$ cat config.mk
export PLATFORM = ihp-sg13g2
export DESIGN_NAME = seq_div
export DESIGN_NICKNAME = d
export VERILOG_FILES = /design/src/rtl/seq_div.sv
export SDC_FILE = /design/constraint.sdc
export NUM_CORES = 1
export LEC_CHECK = 0
export BUFFER_PORTS_ARGS = -buffer_cell sg13g2_buf_4
export CORE_MARGIN = 20
export CORE_UTILIZATION = 50
export CTS_CLUSTER_DIAMETER = 40
export DETAILED_ROUTE_END_ITERATION = 16
export PLACE_DENSITY = 0.69
export SLEW_MARGIN = 25
export SYNTH_ARGS = -nofsm -noshare
export SYNTH_HDL_FRONTEND = slang
export SYNTH_SLANG_ARGS = --single-unit
export TNS_END_PERCENT = 1
$ cat constraint.sdc
create_clock -name clk -period 2.7 [get_ports clk]
set_input_delay 0.81 -clock clk [delete_from_list [all_inputs] [get_ports clk]]
set_output_delay 0.81 -clock clk [all_outputs]
set_load 0.03 [all_outputs]
$ cat src/rtl/seq_div.sv
// Restoring signed/unsigned 32-bit divider producing MIPS-style HI (remainder) / LO (quotient).
// Latency: fixed 33 cycles from the accepting edge to done, independent of operands.
// Backpressure: start is ignored while busy; busy stalls the requester until done pulses.
module seq_div #(
    parameter int WIDTH = 32
) (
    input  logic             clk,
    input  logic             rst_n,
    input  logic             start,
    input  logic             sign_flag,
    input  logic [WIDTH-1:0] A,
    input  logic [WIDTH-1:0] B,
    output logic [WIDTH-1:0] HI,
    output logic [WIDTH-1:0] LO,
    output logic             busy,
    output logic             done
);

    localparam int CW = $clog2(WIDTH);

    typedef enum logic [1:0] {
        IDLE = 2'd0,
        CALC = 2'd1,
        FIX  = 2'd2
    } state_t;

    state_t           state;
    state_t           state_nxt;
    logic [CW-1:0]    cnt;
    logic [WIDTH-1:0] rem;        // partial remainder, always < divisor magnitude
    logic [WIDTH-1:0] quo;        // dividend bits shift out as quotient bits shift in
    logic [WIDTH-1:0] b_mag;
    logic [WIDTH-1:0] a_raw;      // original dividend, returned as HI on divide by zero
    logic             neg_q;
    logic             neg_r;
    logic             div0;

    logic             a_neg;
    logic             b_neg;
    logic [WIDTH-1:0] a_abs;
    logic [WIDTH-1:0] b_abs;
    logic [WIDTH:0]   rem_shift;  // one extra bit so the shifted remainder never overflows
    logic [WIDTH:0]   trial;
    logic             last_iter;

    // Operand magnitudes and the trial subtraction for the current iteration
    always_comb begin
        a_neg     = sign_flag & A[WIDTH-1];
        b_neg     = sign_flag & B[WIDTH-1];
        a_abs     = a_neg ? -A : A;
        b_abs     = b_neg ? -B : B;
        rem_shift = {rem, quo[WIDTH-1]};
        trial     = rem_shift - {1'b0, b_mag};
        last_iter = (cnt == CW'(WIDTH - 1));
    end

    // State register
    always_ff @(posedge clk or negedge rst_n) begin
        if (!rst_n) begin
            state <= IDLE;
        end else begin
            state <= state_nxt;
        end
    end

    // Next-state logic and busy indication
    always_comb begin
        state_nxt = state;
        busy      = 1'b0;
        case (state)
            IDLE: begin
                if (start) begin
                    state_nxt = CALC;
                end
            end
            CALC: begin
                busy = 1'b1;
                if (last_iter) begin
                    state_nxt = FIX;
                end
            end
            FIX: begin
                busy      = 1'b1;
                state_nxt = IDLE;
            end
            default: begin
                state_nxt = IDLE;
            end
        endcase
    end

    // Datapath: operand capture, one quotient bit per CALC edge, sign fix-up on FIX
    always_ff @(posedge clk or negedge rst_n) begin
        if (!rst_n) begin
            cnt   <= '0;
            rem   <= '0;
            quo   <= '0;
            b_mag <= '0;
            a_raw <= '0;
            neg_q <= 1'b0;
            neg_r <= 1'b0;
            div0  <= 1'b0;
            HI    <= '0;
            LO    <= '0;
            done  <= 1'b0;
        end else begin
            done <= (state == FIX);
            case (state)
                IDLE: begin
                    if (start) begin
                        a_raw <= A;
                        quo   <= a_abs;
                        b_mag <= b_abs;
                        neg_q <= a_neg ^ b_neg;
                        neg_r <= a_neg;
                        div0  <= (B == '0);
                        rem   <= '0;
                        cnt   <= '0;
                    end
                end
                CALC: begin
                    if (!trial[WIDTH]) begin
                        rem <= trial[WIDTH-1:0];
                        quo <= {quo[WIDTH-2:0], 1'b1};
                    end else begin
                        rem <= rem_shift[WIDTH-1:0];
                        quo <= {quo[WIDTH-2:0], 1'b0};
                    end
                    cnt <= cnt + 1'b1;
                end
                FIX: begin
                    // Divide by zero returns raw all-ones / dividend with no sign fix-up
                    if (div0) begin
                        LO <= '1;
                        HI <= a_raw;
                    end else begin
                        LO <= neg_q ? -quo : quo;
                        HI <= neg_r ? -rem : rem;
                    end
                end
                default: begin
                    cnt <= '0;
                end
            endcase
        end
    end

endmodule

==> impl_metrics.tcl, run 1 <==
set metrics [dict create \
    setup_viol 0 \
    path_cells "buf_4 > or4_1 > nor3_2 > nand3b_1 > or3_1 > nor4_2 > nand4_1 > nor4_1 > nor2b_1 > nand2b_1 > or2_1 > o21ai_1 > nand3_1 > nand2_1" \
    grt_max_degree 9 \
    multi_input_area_mm2 0.0113 \
    synth_area_mm2 0.0228 \
    crit_arrival_ns 2.70 \
    dp_hpwl_um 36200 \
    ant_nets 0 \
    drv_cap 0 \
    slew_headroom_pct 82.4 \
    synth-seq-cells 203 \
    n_antenna_cell 0 \
    fin_nets 1841 \
    ys_warn_count 1 \
    clkSlewWorstSetupHoldPaths_ns 0.02 \
    p_leak_nw 1230 \
    wl_metal3_um 20900 \
    drt_first_pass_iters 5 \
    fillers 2307 \
    powerDensity_mw_per_mm2 575 \
    rsz0062_at_grt "true" \
    critPathRequiredTime_ns 2.88 \
    row_count 55 \
    min_period_ns 2.52 \
    wl_metal4_um 1110 \
    drive_above_1_share_pct 12.7 \
    slowest_delay_ns 0.25 \
    hold_viol 0 \
    synthesis.nets 1593 \
    taps 0 \
    worst_slew_pin_slew_ns 0.440 \
    core_area_mm2 0.0443 \
    crit_type "primary input to flop" \
    end_kind "flop" \
    port_buffers 133 \
    grt.overflow.total 0 \
    syn_area_per_cell_um2 14.9 \
    cts_made_buffers 45 \
    grt_use_total_pct 9.14 \
    fmax_mhz 397 \
    cts_tree "done" \
    ir_worst_vdd_mv 18.8 \
    grt_first_pass_wirelength_um 71000 \
    first_iter_violations 467 \
    syn_to_final_growth_pct 21.7 \
    drc 0 \
    grt_pass1_vias 10900 \
    fin_area_mm2 0.0277 \
    dieArea_mm2 0.0642 \
    crit_fanout 2 \
    vias 10900 \
    cpMaxStageDelayCell "or4_1" \
    hold_slack_ns 0.285 \
    clock_sinks 203 \
    ff_latch_area_mm2 0.00995 \
    postPlaceCellArea_mm2 0.0251 \
    clock_latency_ns 0.30 \
    ios 134 \
    antenna_found_initial 0 \
    place_congestion 0.526 \
    fin_skew_ns 0.00645 \
    synth.distinct_cells 32 \
    drv_slew 0 \
    start_util_pct 51.4 \
    critPathLaunchType "primary input" \
    chipWidth_um 253 \
    clock_path_buffers 3 \
    yosysSeqAreaShare_pct 43.7 \
    via_per_inst 6.07 \
    cts_root_buf "buf_8" \
    drt-metal2-wl_um 23200 \
    h-tree-depth 3 \
    die_h_um 253 \
    timing.final.crit_share_pct 93.3 \
    wire_per_inst_um 25.1 \
    drv_fanout 0 \
    hp-class "flop to flop" \
    outcome "finished clean" \
    synth_cells 1525 \
    wirelength_um 45200 \
]
==> metrics by stage <==
stage	setup WS (ns)	power [mW]	std cells	utilization (%)	setup TNS, ns
2_1_floorplan	-0.121	10.5	1525	-	-0.635
3_3_place_gp	-0.0701	11.8	1720	56.8	-0.405
3_5_place_dp	-0.139	11.9	1720	56.8	-0.569
4_1_cts	0.110	15.9	1796	62.4	0
5_1_grt	-0.0200	16.8	1802	62.6	-0.0361
6_report	0.181	15.9	1802	62.6	0
==> cell families (layout without fill, tap and decap cells) <==
kind of cell / after synthesis / in the layout / synth area share [%]
muxes: 30 / 30 / 2.39
AOI/OAI and AO/OA: 391 / 391 / 16.4
buffers and inverters: 224 / 501 / 6.87
and+or+nand+nor: 487 / 487 / 18.6
DFF: 203 / 203 / 43.7
xor gates and xnor gates: 190 / 190 / 12.1
==> timing repair <==
action	in CTS	in global routing
setup endpoints to repair	0	11
setup buffers	0	6
hold buffers	0	0
endpoints found under the hold margin	0	0
gates resized for setup	0	4
==> routing by layer <==
layer | global-route usage [%] | part of all wire [%]
Metal2 | 22.0 | 51
Metal3 | 15.2 | 46
Metal4 | 0.101 | 2.5
Metal5 | 0 | 0
==> cells in the mapped netlist <==
| cell | number | area (um2) |
|---|---|---|
| buf_1 | 109 | 791 |
| nor2b_1 | 33 | 299 |
| nor4_2 | 4 | 87.1 |
| a221oi_1 | 7 | 102 |
| a22oi_1 | 63 | 683 |
| buf_4 | 6 | 87.1 |
| xor2_1 | 71 | 1030 |
| mux2_1 | 30 | 544 |
| or4_1 | 12 | 174 |
| or3_1 | 7 | 88.9 |
| inv_1 | 91 | 495 |
| nor2_1 | 81 | 588 |
| nor4_1 | 9 | 98.0 |
| nand2b_2 | 1 | 14.5 |
| and2_1 | 15 | 136 |
| and4_1 | 4 | 58.1 |
| nor3_2 | 2 | 32.7 |
| o21ai_1 | 207 | 1880 |
| nand2_1 | 182 | 1320 |
| buf_8 | 2 | 47.2 |
| and3_1 | 10 | 127 |
| or2_1 | 17 | 154 |
| nand3b_1 | 8 | 102 |
| nand3_1 | 21 | 191 |
| dfrbpq_1 | 203 | 9940 |
| a21o_1 | 12 | 152 |
| nand2b_1 | 41 | 372 |
| xnor2_1 | 119 | 1730 |
| nor3_1 | 28 | 254 |
| buf_2 | 16 | 145 |
| a21oi_1 | 102 | 925 |
| nand4_1 | 12 | 131 |
==> report_power, final <==
group          internal (mW)  switching (mW)
logic                   2.58            2.91
clock network           2.86            1.12
registers               5.71           0.760
total                   11.2            4.78
==> worst max-delay path: cells and delay by family <==
family | cells | cell delay (ns)
compound gates | 1 | 0.11
buf+inv | 1 | 0.07
simple gates | 12 | 1.73
==> area by class of cell <==
cell class                 count  share of cell area [%]
clock buffer                  62                    8.73
sequential                   203                    35.9
clock inverter                14                   0.340
multi-input combinational   1098                    40.7
timing repair buffer         334                    12.5
inverter                      91                    1.79
==> placed cells by master (no fill, tap or decap), types with 4 or more instances in the layout <==
master	n
nor4_2	5
or3_1	6
a221oi_1	7
nand4_1	12
nand3b_1	8
nand2b_1	41
nor2_1	80
xor2_1	71
a21o_1	12
and2_1	15
o21ai_1	207
nor4_1	8
buf_1	185
buf_4	133
and3_1	10
a22oi_1	63
nor3_1	27
dfrbpq_1	202
and4_1	4
inv_1	99
buf_16	44
or2_1	17
nand3_1	21
buf_8	22
or4_1	12
inv_2	4
buf_2	12
nor2b_1	33
nand2_1	182
mux2_1	30
xnor2_1	119
a21oi_1	102
==> worst paths after layout <==
check,from,endpoint,slack (ns),depth (start not counted)
worst max register to register,rem[1],rem[0],0.18,14
worst min register to register,HI[12],HI[12],0.28,2
worst min-delay path,HI[12],HI[12],0.28,2
max in group asynchronous,rst_n,HI[15],1.25,5
worst max-delay path,A[0],quo[31],0.18,14
min in group asynchronous,rst_n,b_mag[27],0.73,1
==> sequential cells by signal, indices dropped and copies added, names as in the netlist <==
register  flops
neg_q         1
neg_r         1
quo          32
LO           32
HI           32
cnt           5
div0          1
state         2
b_mag        32
rem          32
a_raw        32
done          1
Note: power is estimated with default switching activity, not from simulation.
==> run 2: changes to the inputs <==
Settings changed: CTS_BUF_LIST set to sg13g2_buf_2, CTS_CLUSTER_DIAMETER 40 to 30.
==> run 2 against run 1 <==
Net effect: flip-flop and latch count unchanged; clock power down 65%; global-route usage down 0.13 points.
==> impl_metrics.tcl, run 2 (same netlist as run 1, synthesis figures left out) <==
set metrics [dict create \
    worst_slew_pin_slew_ns 0.475 \
    wirelength_um 45000 \
    cts_made_buffers 59 \
    drv_fanout 0 \
    dp_hpwl_um 36200 \
    cts_tree "done" \
    place_congestion 0.526 \
    port_buffers 133 \
    ant_nets 0 \
    row_count 55 \
    end_kind "flop" \
    preCtsSetupSlack_ns -0.139 \
    wire_per_inst_um 24.4 \
    hold_viol 0 \
    postPlaceCellArea_mm2 0.0251 \
    final_cells 1841 \
    crit_fanout 7 \
    cts_root_buf "buf_2" \
    hp-class "flop to flop" \
    fin_area_mm2 0.0262 \
    setup_viol 0 \
    grt_use_total_pct 9.01 \
    fmax_mhz 394 \
    clock_sinks 203 \
    r2r_end "rem[0]" \
    placed_cells 1720 \
    utilization_pct 59.2 \
    grt_first_pass_wirelength_um 70100 \
    clkSlewWorstSetupHoldPaths_ns 0.07 \
    n_antenna_cell 0 \
    grt_max_degree 9 \
    powerDensity_mw_per_mm2 508 \
    rsz0062_at_grt "true" \
    wl_metal3_um 20800 \
    via_per_inst 5.95 \
    ios 134 \
    chipWidth_um 253 \
    final_common_cell "o21ai_1" \
    drt_first_pass_iters 4 \
    layout_setup_ws_ns 0.165 \
    power.total_mw 13.3 \
    drive_above_1_share_pct 13.8 \
    regToRegSetupSlack_ns 0.16 \
    crit_end "rem[0]" \
    critPathLaunchType "flop" \
    clock_path_buffers 3 \
    use_metal2_pct 21.7 \
    grt_pass1_vias 10900 \
    first_iter_violations 497 \
    fin_skew_ns 0.0487 \
    core_area_mm2 0.0443 \
    taps 0 \
    slew_headroom_pct 81.1 \
    critPathRequiredTime_ns 3.02 \
    antenna_found_initial 1 \
    dieArea_mm2 0.0642 \
    r2r_start "quo[31]" \
    syn_to_final_growth_pct 15.1 \
    die_h_um 253 \
    timing.final.crit_share_pct 93.9 \
    final_cell_mix "207 x o21ai_1, 201 x buf_1, 200 x dfrbpq_1, 182 x nand2_1, 134 x buf_4" \
    grt_util_metal3_pct 15.0 \
    critPathLaunch "quo[31]" \
    hold_slack_ns 0.294 \
    h-tree-depth 3 \
    p_leak_nw 1260 \
    min_period_ns 2.54 \
    crit_type "flop to flop" \
    top_usage_layer "Metal2" \
    grt.overflow.total 0 \
    drt-metal2-wl_um 23300 \
    fin_nets 1873 \
    crit_arrival_ns 2.85 \
    outcome "finished clean" \
    vias 10900 \
    drv_slew 0 \
    ff2ff_path_depth 14 \
    postCtsHoldBufs 0 \
    ir_worst_vdd_mv 25.4 \
    tns_ns 0 \
    drv_cap 0 \
    drc 0 \
    clock_latency_ns 0.47 \
    wl_metal4_um 884 \
    start_util_pct 51.4 \
    grt_use_metal4_pct 0 \
]
[run 2: cell count changes in the layout (fill, tap and decap cells not counted), moves of 2 or more]
cell,previous run,this run
buf_1,185,201
buf_16,44,0
buf_2,12,78
buf_8,22,4
dfrbpq_1,202,200
dfrbpq_2,1,3
inv_2,4,8
inv_4,2,17
[run 2: worst min path at each step]
stage | from | to | slack (ns) | depth (start not counted)
global placement | cnt[3] | cnt[3] | 0.27 | 2
finish | HI[16] | HI[16] | 0.29 | 2
CTS | HI[10] | HI[10] | 0.29 | 2
global route | HI[28] | HI[28] | 0.31 | 2
detailed placement | HI[10] | HI[10] | 0.28 | 2
floorplan | cnt[3] | cnt[3] | 0.26 | 2
[run 2: power breakdown]
| part | internal, mW | switching (mW) |
|---|---|---|
| clock | 0.553 | 0.831 |
| combinational | 2.59 | 2.91 |
| sequential | 5.68 | 0.748 |
[run 2: layout make-up]
cell class / instances / area, um2
flip-flops and latches: 203 / 9950
multi-input cells: 1098 / 11300
inverters: 91 / 495
clock buffers: 65 / 590
clock inverters: 32 / 281
repair buffers: 352 / 3620
fillers: 2472 / 18100
[run 2: layer usage]
layer / share of wire (%) / vias to the layer above
Metal3: 46 / 171
Metal4: 2.0 / 4
Metal5: 0.060 / -
Metal1: - / 5854
Metal2: 52 / 4919
[run 2: what timing repair did]
action	CTS	global route
setup buffers	0	24
gates resized for setup	0	6
setup endpoints to repair	0	16
[run 2: critical path: stages (launching register included)]
cell and delay [ns]:
dfrbpq_1 0.25, nand2b_1 0.15, a221oi_1 0.20, a22oi_1 0.15, a221oi_1 0.22, or3_1 0.19, a21oi_1 0.13, or4_1 0.25
nand4_1 0.06, a22oi_1 0.10, or3_2 0.26, buf_2 0.13, a21oi_1 0.10, xnor2_1 0.09, o21ai_1 0.12
==> run 3: changes to the inputs <==
Settings changed: PLACE_DENSITY 0.69 to 0.8, REMOVE_ABC_BUFFERS set to 1.
==> run 3 against run 2 <==
Net effect: largest power group unchanged; register-to-register slack is essentially flat; global-route usage rose by 0.17 points; highest routed layer is now Metal4; critical path type unchanged; critical endpoint is now rem[28]; clock skew down 0.022 ns; worst setup slack lost 0.0058 ns; wire length grew 2.2%; sequential power hardly changed; first-iteration DRC count rose by 23%; flip-flop and latch count is the same; total power barely moved; non-clock buffer count fell by 36.
==> impl_metrics.tcl, run 3 (same netlist as run 1, synthesis figures left out) <==
set metrics [dict create \
    slew_headroom_pct 84.2 \
    cts_root_buf "buf_2" \
    critPathLaunchType "flop" \
    drv_fanout 0 \
    p_seq_share_pct 48.3 \
    row_count 55 \
    clock_latency_ns 0.44 \
    worst_slew_pin_slew_ns 0.396 \
    clock_path_buffers 3 \
    end_kind "flop" \
    hp-class "flop to flop" \
    taps 0 \
    crit_arrival_ns 2.84 \
    grt_pass1_vias 11000 \
    power.total_mw 13.3 \
    netSwitchingPower_mw 4.57 \
    grt.overflow.total 0 \
    p_leak_nw 1290 \
    dp_hpwl_um 37200 \
    drc 0 \
    antenna_found_initial 0 \
    ff_latch_area_mm2 0.00995 \
    dieArea_mm2 0.0642 \
    drt_first_pass_iters 5 \
    ant_nets 0 \
    multi_input_area_mm2 0.0113 \
    cts_tree "done" \
    drive_above_1_share_pct 14.6 \
    first_iter_violations 613 \
    crit_fanout 7 \
    rsz0062_at_grt "true" \
    cts_made_buffers 57 \
    clkSlewWorstSetupHoldPaths_ns 0.06 \
    drv_slew 0 \
    min_period_ns 2.54 \
    fin_nets 1835 \
    start_util_pct 51.4 \
    fmax_mhz 394 \
    hold_viol 0 \
    n_antenna_cell 0 \
    critPathRequiredTime_ns 3.00 \
    powerDensity_mw_per_mm2 512 \
    core_area_mm2 0.0443 \
    p_clk_share_pct 10.6 \
    wire_per_inst_um 25.5 \
    die_h_um 253 \
    setup_viol 0 \
    timing.final.crit_share_pct 94.1 \
    final_common_cell "o21ai_1" \
    syn_to_final_growth_pct 14.2 \
    postCtsHoldBufs 0 \
    vias 11100 \
    place_congestion 0.501 \
    port_buffers 133 \
    fin_skew_ns 0.0266 \
    switching_share_pct 34.3 \
    chipWidth_um 253 \
    combinationalPowerShare_pct 41.1 \
    grt_max_degree 9 \
    grt_first_pass_wirelength_um 71600 \
    ios 134 \
    wirelength_um 46000 \
    internal_power_mw 8.75 \
    fillers 2386 \
    drv_cap 0 \
    outcome "finished clean" \
    via_per_inst 6.17 \
    h-tree-depth 3 \
    ir_worst_vdd_mv 13.9 \
    clock_sinks 203 \
    crit_type "flop to flop" \
    hold_slack_ns 0.298 \
    final_cell_mix "207 x o21ai_1, 199 x dfrbpq_1, 182 x nand2_1, 161 x buf_1, 138 x buf_4" \
    grt_use_total_pct 9.18 \
]
[run 3: cell count changes in the layout (fill, tap and decap cells not counted), moves of 2 or more]
cell    change
buf_8       -2
nor4_2      +2
nor4_1      -2
buf_1      -40
buf_4       +4
inv_8       +2
inv_2       +2
inv_4       +4
buf_2       -6
[run 3: cell type report]
class / instances / share of cell area [%]
clock buffer: 57 / 1.99
multi-input combinational: 1098 / 43.5
clock inverter: 40 / 1.44
inverter: 91 / 1.90
timing repair buffer: 316 / 12.9
sequential: 203 / 38.2
[run 3: what timing repair did]
item,in CTS,in global routing
hold endpoints to repair,0,0
resized for setup,0,12
setup buffers,0,2
setup endpoints to repair,0,47
[run 3: metal layers]
metal	track usage [%]	wire [um]	up-vias
Metal3	13.8	19300	319
Metal1	-	-	5777
Metal4	0.450	2040	0
Metal5	0	0	-
Metal2	23.6	24600	5035
[run 3: worst paths after layout]
path | end | slack, ns | startpoint | cells past startpoint
hold reg to reg | HI[9] | 0.30 | HI[9] | 2
hold / removal | HI[9] | 0.30 | HI[9] | 2
max in group asynchronous | quo[22] | 1.42 | rst_n | 4
setup reg to reg | rem[28] | 0.16 | quo[31] | 15
min in group asynchronous | HI[25] | 0.59 | rst_n | 1
setup / recovery | rem[28] | 0.16 | quo[31] | 15
[run 3: worst max-delay path, stage by stage (launching register included)]
cell	delay, ns
dfrbpq_2	0.22
nand2b_2	0.13
a221oi_1	0.21
a22oi_1	0.16
a221oi_1	0.27
or3_1	0.20
a21oi_2	0.11
or4_1	0.22
nand4_1	0.07
a22oi_1	0.10
o21ai_1	0.12
buf_2	0.12
buf_1	0.15
a21oi_1	0.11
xnor2_1	0.11
o21ai_1	0.12
[run 3: power groups by stage]
stage	clock [mW]	combinational (mW)	sequential, mW
finish	1.41	5.48	6.44
global route	1.54	6.04	6.54
CTS	1.40	5.41	6.42
detailed placement	0	5.39	6.49
global placement	0	5.18	6.44
floorplan	0	3.83	6.45
[run 3: through the flow]
stage / utilization (%) / instance area, um2 / setup TNS [ns] / instances / worst slack, ns
final: 58.7 / 26000 / 0 / 1805 / 0.159
after detailed placement: 56.5 / 25100 / -2.29 / 1706 / -0.376
after global placement: 56.5 / 25100 / -1.68 / 1706 / -0.328
after floorplan: - / 21700 / -50.12 / 1392 / -0.545
after CTS: 58.6 / 25900 / 0 / 1803 / 0.0175
after global routing: 58.7 / 26000 / -0.219 / 1805 / -0.0392
